`config.mk`:
```
export PLATFORM = asap7
export DESIGN_NAME = tile_rom_arbiter
export DESIGN_NICKNAME = d
export VERILOG_FILES = /design/src/rtl/tile_pkg.sv /design/src/rtl/tile_rom_arbiter_rr.sv /design/src/rtl/tile_rom_arbiter.sv
export SDC_FILE = /design/constraint.sdc
export NUM_CORES = 1
export LEC_CHECK = 0
export BUFFER_PORTS_ARGS = -buffer_cell BUFx2_ASAP7_75t_R
export CORE_MARGIN = 1
export CORE_UTILIZATION = 49
export CORNER = WC
export CTS_CLUSTER_DIAMETER = 10
export DETAILED_ROUTE_END_ITERATION = 12
export PLACE_DENSITY = 0.81
export SLEW_MARGIN = 10
export SYNTH_ARGS = -nofsm -noshare
export SYNTH_HDL_FRONTEND = slang
export SYNTH_SLANG_ARGS = --single-unit
export TNS_END_PERCENT = 5
```
`constraint.sdc`:
```
# times in ps, capacitances in fF
create_clock -name clk -period 490 [get_ports clk]
set_clock_uncertainty 5 [all_clocks]
set_input_delay 24.5 -clock clk [delete_from_list [all_inputs] [get_ports clk]]
set_output_delay 24.5 -clock clk [all_outputs]
set_load 3 [all_outputs]
```
`src/rtl/tile_pkg.sv`:
```
// -----------------------------------------------------------------------------
// tile_pkg
// Shared types and helpers for the tile ROM arbiter slice.
//   TILE_DIM     : tile edge length in texels (16x16 tile)
//   tile_coord_t : 4-bit row/column coordinate inside a tile
//   pixel_t      : 12-bit {R,G,B} texel, 4 bits per channel
//   tile_addr_t  : packed {row, col} pair as presented to the ROM
//   wrap_add     : (base + step) folded back into 0..n-1, without relying on
//                  ID-width overflow so non-power-of-two counts wrap correctly
// -----------------------------------------------------------------------------
package tile_pkg;

   localparam int TILE_DIM = 16;
   localparam int COORD_W  = $clog2(TILE_DIM);
   localparam int PIXEL_W  = 12;

   typedef logic [COORD_W-1:0] tile_coord_t;
   typedef logic [PIXEL_W-1:0] pixel_t;

   typedef struct packed {
      tile_coord_t row;
      tile_coord_t col;
   } tile_addr_t;

   // Modular add for requester indices; base and step are both below n.
   function automatic int wrap_add(input int base, input int step, input int n);
      int sum;
      sum = base + step;
      if (sum >= n) begin
         sum = sum - n;
      end else begin
         sum = sum + 0;
      end
      return sum;
   endfunction

endpackage

```
`src/rtl/tile_rom_arbiter_rr.sv`:
```
// -----------------------------------------------------------------------------
// rr_arbiter
// Purely combinational round-robin selector. Searches req starting at ptr and
// wrapping at N-1 -> 0; the first set bit wins. The pointer register itself
// lives in the parent so this block carries no state.
// Ports:
//   req       in  N    request vector
//   ptr       in  IW   index searched first (must be < N)
//   grant     out N    one-hot grant, zero when no request
//   grant_idx out IW   index of the granted requester (0 when none)
//   any_grant out 1    some requester was granted
// -----------------------------------------------------------------------------
module rr_arbiter
   import tile_pkg::*;
#(
   parameter  int N  = 4,
   localparam int IW = $clog2(N)
) (
   input  logic [N-1:0]  req,
   input  logic [IW-1:0] ptr,
   output logic [N-1:0]  grant,
   output logic [IW-1:0] grant_idx,
   output logic          any_grant
);

   logic [IW-1:0] cand;
   logic          hit;

   // Walk the requesters in priority order from ptr; latch the first hit only.
   always_comb begin
      grant     = '0;
      grant_idx = '0;
      any_grant = 1'b0;
      cand      = '0;
      hit       = 1'b0;
      for (int k = 0; k < N; k++) begin
         cand = IW'(wrap_add(int'(ptr), k, N));
         hit  = !any_grant && req[cand];
         if (hit) begin
            grant[cand] = 1'b1;
            grant_idx   = cand;
            any_grant   = 1'b1;
         end else begin
            any_grant   = any_grant;
         end
      end
   end

endmodule

```
`src/rtl/tile_rom_arbiter.sv`:
```
// -----------------------------------------------------------------------------
// tile_rom_arbiter
// Shares one combinational tile ROM among N_REQ pixel requesters. One lookup
// is accepted per clock (round-robin), the ROM address is registered in the
// address stage, the ROM data is registered in the data stage, and the result
// is returned with a one-hot tag exactly two clocks after acceptance.
// Ports:
//   clk        in   1          rising-edge clock
//   reset      in   1          synchronous, active-high reset
//   req_valid  in   N_REQ      per-requester lookup request
//   req_row    in   4*N_REQ    requester i row in bits [4i+3:4i]
//   req_col    in   4*N_REQ    requester i col in bits [4i+3:4i]
//   req_ready  out  N_REQ      one-hot grant (combinational), 0 during reset
//   rom_row    out  4          registered ROM row address
//   rom_col    out  4          registered ROM col address
//   rom_rgb    in   12         ROM data, combinational from rom_row/rom_col
//   rsp_valid  out  N_REQ      one-hot, single-cycle response tag
//   rsp_rgb    out  12         pixel data qualifying rsp_valid
//   busy       out  1          a lookup is in either pipeline stage
// -----------------------------------------------------------------------------
module tile_rom_arbiter
   import tile_pkg::*;
#(
   parameter  int N_REQ = 4,
   localparam int ID_W  = $clog2(N_REQ)
) (
   input  logic                 clk,
   input  logic                 reset,
   input  logic [N_REQ-1:0]     req_valid,
   input  logic [4*N_REQ-1:0]   req_row,
   input  logic [4*N_REQ-1:0]   req_col,
   output logic [N_REQ-1:0]     req_ready,
   output tile_coord_t          rom_row,
   output tile_coord_t          rom_col,
   input  pixel_t               rom_rgb,
   output logic [N_REQ-1:0]     rsp_valid,
   output pixel_t               rsp_rgb,
   output logic                 busy
);

   // Arbitration state and combinational results
   logic [ID_W-1:0]  rr_ptr;
   logic [ID_W-1:0]  next_ptr;
   logic [N_REQ-1:0] grant;
   logic [ID_W-1:0]  grant_idx;
   logic             any_grant;
   logic             accept;
   tile_coord_t      sel_row;
   tile_coord_t      sel_col;

   // Pipeline registers. The one-hot rsp_valid register doubles as the
   // stage-2 requester tag, so no separate encoded stage-2 id is kept.
   logic             s1_valid;
   logic [ID_W-1:0]  s1_id;
   logic             s2_valid;
   logic [N_REQ-1:0] rsp_next;

   rr_arbiter #(
      .N (N_REQ)
   ) u_rr (
      .req       (req_valid),
      .ptr       (rr_ptr),
      .grant     (grant),
      .grant_idx (grant_idx),
      .any_grant (any_grant)
   );

   // Grant qualification: nothing is accepted while reset is asserted.
   always_comb begin
      req_ready = '0;
      accept    = 1'b0;
      if (reset) begin
         req_ready = '0;
         accept    = 1'b0;
      end else begin
         req_ready = grant;
         accept    = any_grant;
      end
   end

   // Pointer advance with an explicit wrap so N_REQ need not be a power of two.
   always_comb begin
      next_ptr = '0;
      if (grant_idx == ID_W'(N_REQ - 1)) begin
         next_ptr = '0;
      end else begin
         next_ptr = grant_idx + ID_W'(1);
      end
   end

   // Select the granted requester's coordinates from the packed input buses.
   always_comb begin
      sel_row = '0;
      sel_col = '0;
      for (int i = 0; i < N_REQ; i++) begin
         sel_row = (grant_idx == ID_W'(i)) ? req_row[4*i +: 4] : sel_row;
         sel_col = (grant_idx == ID_W'(i)) ? req_col[4*i +: 4] : sel_col;
      end
   end

   // Decode the stage-1 tag into the one-hot response vector for next cycle.
   always_comb begin
      rsp_next = '0;
      for (int i = 0; i < N_REQ; i++) begin
         rsp_next[i] = s1_valid && (s1_id == ID_W'(i));
      end
   end

   // Round-robin pointer: moves past the winner, holds when nobody is granted.
   always_ff @(posedge clk) begin
      if (reset) begin
         rr_ptr <= '0;
      end else if (accept) begin
         rr_ptr <= next_ptr;
      end else begin
         rr_ptr <= rr_ptr;
      end
   end

   // Address stage: capture the accepted lookup. The ROM address holds on idle
   // cycles so the ROM inputs do not toggle needlessly.
   always_ff @(posedge clk) begin
      if (reset) begin
         s1_valid <= 1'b0;
         s1_id    <= '0;
         rom_row  <= '0;
         rom_col  <= '0;
      end else if (accept) begin
         s1_valid <= 1'b1;
         s1_id    <= grant_idx;
         rom_row  <= sel_row;
         rom_col  <= sel_col;
      end else begin
         s1_valid <= 1'b0;
         s1_id    <= s1_id;
         rom_row  <= rom_row;
         rom_col  <= rom_col;
      end
   end

   // Data stage: register ROM data and the tag; data holds when no lookup.
   always_ff @(posedge clk) begin
      if (reset) begin
         s2_valid  <= 1'b0;
         rsp_valid <= '0;
         rsp_rgb   <= '0;
      end else begin
         s2_valid  <= s1_valid;
         rsp_valid <= rsp_next;
         if (s1_valid) begin
            rsp_rgb <= rom_rgb;
         end else begin
            rsp_rgb <= rsp_rgb;
         end
      end
   end

   assign busy = s1_valid | s2_valid;

endmodule

```
==> flow_summary.toml, run 1 <==
[pwr]
power.leakage_uw = 0.3584
p_clk_share_pct = 23.9
irDropWorstVdd_mv = 1.106
p_sw_share_pct = 29.03
switchingPower_uw = 46.10
internal_power_uw = 112.3
p_seq_share_pct = 42.2
comb_power_share_pct = 33.9
power.density_mw_per_mm2 = 5191
p_total_uw = 158.8

[yosys]
postSynthCellCount = 201
ys_seq_elements = 30
syn_area_um2 = 24.38
seq_area_frac_synth_pct = 35.89
synth_fp_nets = 251
yosys.area.top_type = "DFFHQNx1"
yosysWarnings = 1
synth_cell_types = 29
synthTopCellsByArea = "DFFHQNx1 (36%), OA211x2 (13%), INVx1 (6.3%)"
synth.avg_cell_area_um2 = 0.1213
netlist.area_leader.share_pct = 35.89

[min_path]
holdCritPathClass = "in -> reg"
min-delay-start = "reset"

[clock_tree]
path_clk_slew_ps = 42
clock_sinks = 30
cts_tree = "built"
cts_root_buf = "BUFx2"
cts_resized = 0
clkLatencyLatePin_ps = 74
cts_buffers = 5
htreeDepth = 2
cts_buffer_depth = 2

[detailed_routing]
route.detailed.drc = 0
drt_iter0_markers = 31
vias_per_cell = 6.047
vias = 1947
wirelength_um = 509
firstDrtPassIters = 4
drtAntennaViolNets = 0
drt-wirelength-per-cell_um = 1.581

[final_layout]
syn_to_final_growth_pct = 25.48
nets = 321
drive_gt1_share_pct = 62.50
diodes = 0

[worst_setup_path]
crit_arrival_ps = 440
setup.worst_path.start_class = "flop"
crit_type = "reg -> out"
crit_path_end_kind = "primary output"
critPathLaunch = "rr_ptr[0]"
r2r_start = "rr_ptr[1]"
slowest_stage = "DFFHQNx1"
critical-path-top-delay-family = "buffers and inverters"
r2r_slack_ps = 42
crit_required_ps = 461
slowest_delay_ps = 97
path_common_cell = "BUFx2"
path_max_fanout = 7
crit_chain = "BUFx2 -> AO21x1 -> OAI21x1 -> BUFx2 -> AND3x1 -> BUFx2"
path_buf_inv = 3

[sta]
setup_viol = 0
worst-slew-pin-transition_ps = 169.5
drv_slew = 0
fmax_mhz = 2131
hold_viol_final = 0
rsz0062_at_grt = "no"
fin_crit_sh_pct = 95.75
holdWs_ps = 5.518
slew_headroom_pct = 47.02
finalCriticalPeriod_ps = 469.2

[floorplan]
die_x_um = 9.053
dieArea_um2 = 81.96
die_y_um = 9.053
num_rows = 25
core_area_um2 = 47.39
ios = 79
start_util_pct = 51.45

[status]
outcome = "finished clean"

[placed_design]
port-buffer-count = 78
dp_hpwl_um = 400.4
gp_congestion = 0.5125

[global_route]
grt_usage_pct = 8.034
first_global_vias = 1949
grt_pass1_wl_um = 827
grt_max_degree = 26
overflow = 0

[run]
max_cap_viol_count = 0
==> synthesized netlist by cell type <==
cell type	count
OA211x2	28
AND4x2	1
BUFx5	1
BUFx4	1
OR3x1	3
OR2x2	15
OAI21x1	3
BUFx6f	6
NOR2x1	5
NOR2x2	1
INVx1	35
AND2x2	7
AO222x2	7
DFFHQNx1	30
OR2x4	3
BUFx3	3
BUFx2	17
AO32x1	1
OR4x1	1
INVx2	2
OR4x2	1
AOI221x1	1
AND2x4	1
BUFx4f	1
OA21x2	4
AO22x1	2
AO21x1	14
NAND2x1	2
AND3x1	5
==> power by group through the flow <==
stage                     logic, µW  clock network (µW)  registers [µW]
after floorplan                45.4                   0            68.8
after global placement         51.5                   0            69.3
after detailed placement       51.7                   0            69.5
after CTS                      53.4                38.4            67.1
after global routing           56.4                40.5            67.4
final                          53.8                37.9            67.1
==> flip-flops by register name, summed over array words and instances, names as in the netlist <==
| signal | count |
|---|---|
| rsp_rgb | 12 |
| rom_col | 4 |
| rom_row | 4 |
| rsp_valid | 4 |
| rr_ptr | 2 |
| s1_id | 2 |
| s1_valid | 1 |
| s2_valid | 1 |
==> through the flow <==
step           TNS (ps)  util, %  cell area [µm²]  setup slack [ps]  cells
6_report              0    64.55            30.59             20.81    322
5_1_grt               0    64.55            30.59            0.2654    322
4_1_cts         -0.1147    64.09            30.37           -0.1147    319
3_5_place_dp          0    61.42            29.10             36.30    304
3_3_place_gp          0    61.42            29.10             43.08    304
2_1_floorplan         0        -            24.38             41.49    201
==> logic make-up after synthesis <==
logic type             count (synthesis)  synth area share [%]
flip-flops                            30                 35.89
AO/OA/AOI/OAI                         60                 28.95
AND/OR/NAND/NOR                       45                 17.28
buffers and inverters                 66                 17.88
==> placed cells by master (no fill, tap or decap) <==
master / count
INVx2: 2
OR3x1: 3
AND4x2: 1
AND2x2: 7
DFFHQNx1: 30
NAND2x1: 2
AOI221x1: 1
OA211x2: 28
OR2x2: 15
BUFx4f: 1
INVx1: 35
AO32x1: 1
NOR2x2: 1
OR4x2: 1
BUFx10: 1
AO222x2: 7
OAI21x1: 3
OR2x4: 3
OA21x2: 4
AND2x4: 1
OR4x1: 1
NOR2x1: 5
BUFx2: 98
AO21x1: 14
AND3x1: 5
AO22x1: 2
==> worst min-delay path: stages <==
cell and delay [ps]:
BUFx2 20, BUFx2 35, NOR2x1 26
==> layout make-up <==
cell class / count / area, µm²
Fill cell: 280 / 16.80
Tap cell: 50 / 1.458
Timing Repair Buffer: 92 / 6.707
Sequential cell: 30 / 8.748
Multi-Input combinational cell: 105 / 11.27
Inverter: 37 / 1.648
Clock buffer: 8 / 0.7582
==> routing by layer <==
layer	GRT usage, %	wire, µm
M3	15.81	220
M5	3.734	31
M6	0	0
M2	15.18	173
M4	4.757	85
M7	0	0
==> what timing repair did <==
item,in CTS,in global routing
setup endpoints to repair,1,3
pin swaps,1,1
endpoints found under the hold margin,5,1
setup buffers,3,2
hold buffers,4,1
==> path summary, 6_finish.rpt <==
| path | to | cells past startpoint |
|---|---|---|
| max reg2reg | rom_row[0] | 6 |
| max | req_ready[1] | 6 |
| min | s2_valid | 3 |
| min reg2reg | rsp_valid[0] | 1 |
Power figures use the tool's default switching activity.
==> run 2, diff against run 1 <==
ABC_AREA = 1   (was unset)
CORE_UTILIZATION = 50   (was 49)
GPL_ROUTABILITY_DRIVEN = 0   (was unset)
PLACE_DENSITY = 0.79   (was 0.81)
==> run 2 against run 1 <==
  * The run now ends with setup timing unresolved
  * Critical path depth up 5
  * Clock power up 11%
  * Wire length up 33%
  * Fmax down 18%
  * Synthesized cell count up 34%
  * Non-clock buffer count up 63
  * Die area up 20%
  * Highest routed layer unchanged
==> flow_summary.toml, run 2 <==
[status]
outcome = "finished with violations"
violations = "setup timing"

[sta]
holdWs_ps = 1.466
tns_ps = -848.5
finalCriticalPeriod_ps = 569.0
rsz0062_at_grt = "yes"
fin_crit_sh_pct = 116.1
fmax_mhz = 1757
setup_viol = 16
slew_headroom_pct = 53.88
drv_slew = 0
worst-slew-pin-transition_ps = 147.6
hold_viol_final = 0
setup_slack_ps = -79.05

[yosys]
ys_top_cells_by_count = "INVx1 (58), OA21x2 (32), DFFHQNx1 (30), NOR2x1 (29), NAND2x1 (23)"
synth.most_common_cell = "INVx1"
seq_area_frac_synth_pct = 27.80
yosys.area.top_type = "DFFHQNx1"
synthArstFlopShare_pct = 0
yosysWarnings = 1
synthTopCellsByArea = "DFFHQNx1 (28%), NOR3x1 (11%), OA21x2 (10%)"
synth-main-ff-cell = "DFFHQNx1"
synth.avg_cell_area_um2 = 0.1170
syn_area_um2 = 31.46
synth_cell_types = 29
netlist.area_leader.share_pct = 27.80
ys_seq_elements = 30
postSynthCellCount = 269
synth_fp_nets = 319

[placed_design]
dp_hpwl_um = 514.2
dp_slack_ps = -16.24
dp.cells = 423
port-buffer-count = 78

[floorplan]
die_x_um = 9.932
start_util_pct = 50.97
num_rows = 29
core_area_um2 = 61.73
die_y_um = 9.932
ios = 79
dieArea_um2 = 98.64

[detailed_routing]
drtAntennaViolNets = 0
vias_per_cell = 5.623
vias = 2682
wirelength_um = 677
firstDrtPassIters = 2
drt_iter0_markers = 72
drt-wirelength-per-cell_um = 1.419
route.detailed.drc = 0

[pwr]
power.leakage_uw = 0.5073
p_total_uw = 487.8
power.density_mw_per_mm2 = 10900
irDropWorstVdd_mv = 3.755
p_sw_share_pct = 45.98
switchingPower_uw = 224.3
internal_power_uw = 263.0
p_seq_share_pct = 19.5
p_clk_share_pct = 8.7
comb_power_share_pct = 71.8

[final_layout]
diodes = 0
drive_gt1_share_pct = 50.12
largest_reg_flops = 12
fin_cells = 477
syn_to_final_growth_pct = 42.21
final_cell_mix = "BUFx2 (140), INVx1 (58), OA21x2 (32)"
regMostFlops = "rsp_rgb"
nets = 468
layout_commonest_cell = "BUFx2"
n_fill_cell = 325

[worst_setup_path]
crit_arrival_ps = 540
r2r.worst_path.cells = 14
reg2reg_to = "rom_col[1]"
crit_path_end_kind = "primary output"
r2r_slack_ps = -74
path_max_fanout = 5
crit_type = "reg -> out"
r2r_start = "rr_ptr[0]"
setup.worst_path.start_class = "flop"
crit_required_ps = 461

[clock_tree]
cts_buffers = 5
cts_buffer_depth = 2
clkLatencyLatePin_ps = 74
htreeDepth = 2
cts_root_buf = "BUFx2"
clock_sinks = 30
path_clk_slew_ps = 47
cts_tree = "built"

[global_route]
first_global_vias = 2690
grt.busiest_layer = "M3"
grt_usage_pct = 8.640
grt_use_m4_pct = 2.812
grt_max_degree = 19
grt_pass1_wl_mm = 1.121
use_m2_pct = 16.84
overflow = 0
m3_usage_pct = 18.70

[min_path]
min-delay-start = "req_col[14]"
holdCritPathClass = "in -> reg"
whs_path_depth = 4
min_to = "rom_col[2]"

[run]
max_cap_viol_count = 0
## run 2: worst max-delay path by stage
stage	start	to	slack [ps]
after floorplan	rr_ptr[0]	rom_col[0]	-19
after global placement	rr_ptr[0]	req_ready[3]	-8
after detailed placement	rr_ptr[0]	rom_col[1]	-16
after CTS	rr_ptr[0]	req_ready[3]	-73
after global routing	rr_ptr[0]	req_ready[3]	-106
final	rr_ptr[0]	req_ready[3]	-79
## run 2: metrics by stage
| step | cell area [µm²] | utilization, % |
|---|---|---|
| 2_1_floorplan | 31.46 | - |
| 3_3_place_gp | 40.11 | 64.97 |
| 3_5_place_dp | 40.11 | 64.97 |
| 4_1_cts | 44.51 | 72.11 |
| 5_1_grt | 44.75 | 72.48 |
| 6_report | 44.75 | 72.48 |
## run 2: layer usage
metal  vias to the layer above  routed length (µm)
M7                           -                   0
M2                        1348                 232
M1                        1143                   -
M4                          46                  61
M5                           0                  37
M6                           0                   0
M3                         145                 345
## run 2: area by class of cell
cell class | instances | area (µm²) | area share [%]
Clock inverter | 1 | 0.07290 | 0.1629
Tap cell | 58 | 1.691 | 3.780
Clock buffer | 7 | 0.7727 | 1.727
Inverter | 60 | 2.697 | 6.028
Timing Repair Buffer | 155 | 12.06 | 26.95
Sequential cell | 30 | 8.748 | 19.55
Multi-Input combinational cell | 166 | 18.71 | 41.81
## run 2: cells by family (layout without fill, tap and decap cells)
| family | count (synthesis) | after routing | share of synthesized area (%) |
|---|---|---|---|
| compound gates | 69 | 69 | 24.10 |
| xor+xnor | 2 | 2 | 1.019 |
| buf+inv | 73 | 223 | 13.30 |
| flops | 30 | 30 | 27.80 |
| simple gates | 95 | 95 | 33.78 |
## run 2: power by group through the flow
stage	Sequential, µW	Combinational (µW)	Clock [µW]
after floorplan	96.2	246	0
after global placement	96.8	310	0
after detailed placement	97.1	313	0
after CTS	94.9	345	42.8
after global routing	95.9	367	44.3
final	95.1	350	42.2
## run 2: repair_timing
action / CTS / global route
setup endpoints to repair: 14 / 16
setup buffers: 13 / 3
pin swaps: 14 / 6
hold endpoints to repair: 20 / 0
gates resized for setup: 11 / 1
hold buffers: 29 / 0
gates cloned: 1 / 0
## run 2: worst max-delay path: stages, from the launching register on
cell      delay, ps
DFFHQNx1         94
BUFx3            44
XNOR2x2          66
NAND2x1          29
AND2x4           38
INVx1            16
NAND2x1          19
AOI21x1          34
NAND2x1          36
BUFx3            33
NOR2x1           14
BUFx3            40
==> run 3, diff against run 2 <==
REMOVE_ABC_BUFFERS = 1   (was unset)
==> run 3 against run 2 <==
  * The flow still finishes with violations (setup timing)
  * Hold slack worse by 0.11 ps
  * Design area is 1.0% higher
  * Count of clock-buffer cells in the layout is 1 higher
  * Total power is 4.6% higher
  * Setup slack worse by 2.6 ps
  * Sequential share of layout area is 0.20 points lower
  * Die area stayed put
  * Cell count is 0.84% lower
  * Critical path depth is 1 higher
  * First-iteration DRC count is 26% lower
  * Fmax is 0.46% lower
  * Critical endpoint unchanged
  * Largest power group unchanged
==> flow_summary.toml, run 3 (same netlist as run 2, synthesis figures left out) <==
[final_layout]
drive_gt1_share_pct = 51.33
n_fill_cell = 320
layout_commonest_cell = "BUFx2"
largest_reg_flops = 12
final_cell_mix = "BUFx2 (140), INVx1 (58), OA21x2 (32)"
diodes = 0
nets = 464
syn_to_final_growth_pct = 43.70
fin_cells = 473
regMostFlops = "rsp_rgb"

[global_route]
grt_usage_pct = 9.045
first_global_vias = 2741
grt_pass1_wl_mm = 1.161
overflow = 0
grt_max_degree = 19

[sta]
fmax_mhz = 1749
fin_crit_sh_pct = 116.7
setup_slack_ps = -81.65
holdWs_ps = 1.356
slew_headroom_pct = 55.07
drv_slew = 0
finalCriticalPeriod_ps = 571.7
setup_viol = 14
hold_viol_final = 0
rsz0062_at_grt = "yes"
worst-slew-pin-transition_ps = 143.8

[detailed_routing]
firstDrtPassIters = 3
wirelength_um = 702
vias_per_cell = 5.664
drt_iter0_markers = 53
drt-wirelength-per-cell_um = 1.484
vias = 2679
drtAntennaViolNets = 0
route.detailed.drc = 0
m4_length_um = 61
wl_m3_um = 352
m2Wirelength_um = 233

[floorplan]
num_rows = 29
die_y_um = 9.932
die_x_um = 9.932
core_area_um2 = 61.73
start_util_pct = 50.97
dieArea_um2 = 98.64
ios = 79

[worst_setup_path]
setup.worst_path.start_class = "flop"
path_buf_inv = 5
crit_arrival_ps = 542
slowest_stage = "DFFHQNx1"
crit_required_ps = 461
slowest_delay_ps = 97
path_common_cell = "AOI21x1"
crit_type = "reg -> out"
crit_path_end_kind = "primary output"
path_max_fanout = 8
crit_chain = "BUFx6f -> NAND2x1 -> AOI21x1 -> BUFx2 -> AOI21x1 -> INVx1 -> AOI21x1 -> OAI21x1 -> NAND2x1 -> BUFx3 -> NOR2x1 -> BUFx3"
critical-path-top-delay-family = "buffers and inverters"

[clock_tree]
clkLatencyLatePin_ps = 77
cts_root_buf = "BUFx2"
cts_buffer_depth = 2
htreeDepth = 2
cts_tree = "built"
path_clk_slew_ps = 51
clock_sinks = 30
cts_buffers = 5

[placed_design]
port-buffer-count = 78
dp_slack_ps = -20.65
dp.cells = 428
dp_hpwl_um = 528.8

[status]
outcome = "finished with violations"
violations = "setup timing"

[run]
max_cap_viol_count = 0

[pwr]
power.density_mw_per_mm2 = 11290
irDropWorstVdd_mv = 3.581
power.leakage_uw = 0.5156

[min_path]
holdCritPathClass = "in -> reg"
run 3: cell count changes in the layout (fill, tap and decap cells not counted), moves of 3 or more:
cell	before	now
NOR2x1	29	26
NAND2x1	21	17
NOR2x2	1	4
BUFx3	11	7
NAND2x2	6	10
run 3: worst reg2reg max path, stage by stage, from the launching register on:
cell,delay (ps)
DFFHQNx1,97
BUFx6f,45
XOR2x2,68
BUFx2,36
AOI21x1,21
INVx1,21
AOI21x1,18
OAI21x1,42
NAND2x1,26
BUFx2,34
BUFx2,33
NAND2x2,40
OAI21x1,33
AOI21x1,21
run 3: what timing repair did:
action,CTS,global route
hold buffers,29,0
gates resized for setup,20,2
pin swaps,17,5
endpoints found under the hold margin,20,0
setup buffers,7,1
setup endpoints to repair,14,16
run 3: final cells by class:
cell class / count / area [µm²] / area share [%]
clock buffer: 8 / 1.123 / 2.483
inverter: 60 / 2.712 / 5.998
multi-input combinational: 166 / 19.11 / 42.28
sequential: 30 / 8.748 / 19.35
tap: 58 / 1.691 / 3.741
timing repair buffer: 151 / 11.82 / 26.15
run 3: path summary, 6_finish.rpt:
kind / endpoint / from / depth (start not counted) / slack (ps)
min: rom_col[3] / req_col[15] / 4 / 1
min reg2reg: rsp_valid[2] / s1_id[0] / 1 / 91
max reg2reg: rom_row[0] / rr_ptr[0] / 13 / -74
max: req_ready[3] / rr_ptr[0] / 12 / -82
run 3: power by group:
part / internal, µW / switching, µW / total [µW]
Clock: 33.7 / 20.6 / 54.3
Sequential: 86.0 / 9.02 / 95.1
Combinational: 159 / 201 / 361
Total: 279 / 231 / 510
run 3: metal layers:
metal  vias up  share of wire (%)  GRT usage, %
M4          61                8.7         2.564
M2        1341                 33         17.79
M7           -                  0             0
M5           4                7.7         4.228
M6           0                  0             0
M1        1135                  -             -
M3         138                 50         19.27
run 3: through the flow:
step                total power (µW)  utilization (%)  instance area, µm²  TNS (ps)
finish                         510.4            73.24               45.21    -861.1
global route                   529.2            73.24               45.21     -1092
CTS                            507.8            73.00               45.07    -662.3
detailed placement             421.3            65.49               40.43    -150.6
global placement               416.9            65.49               40.43    -34.69
floorplan                      323.5                -               29.96     -2881
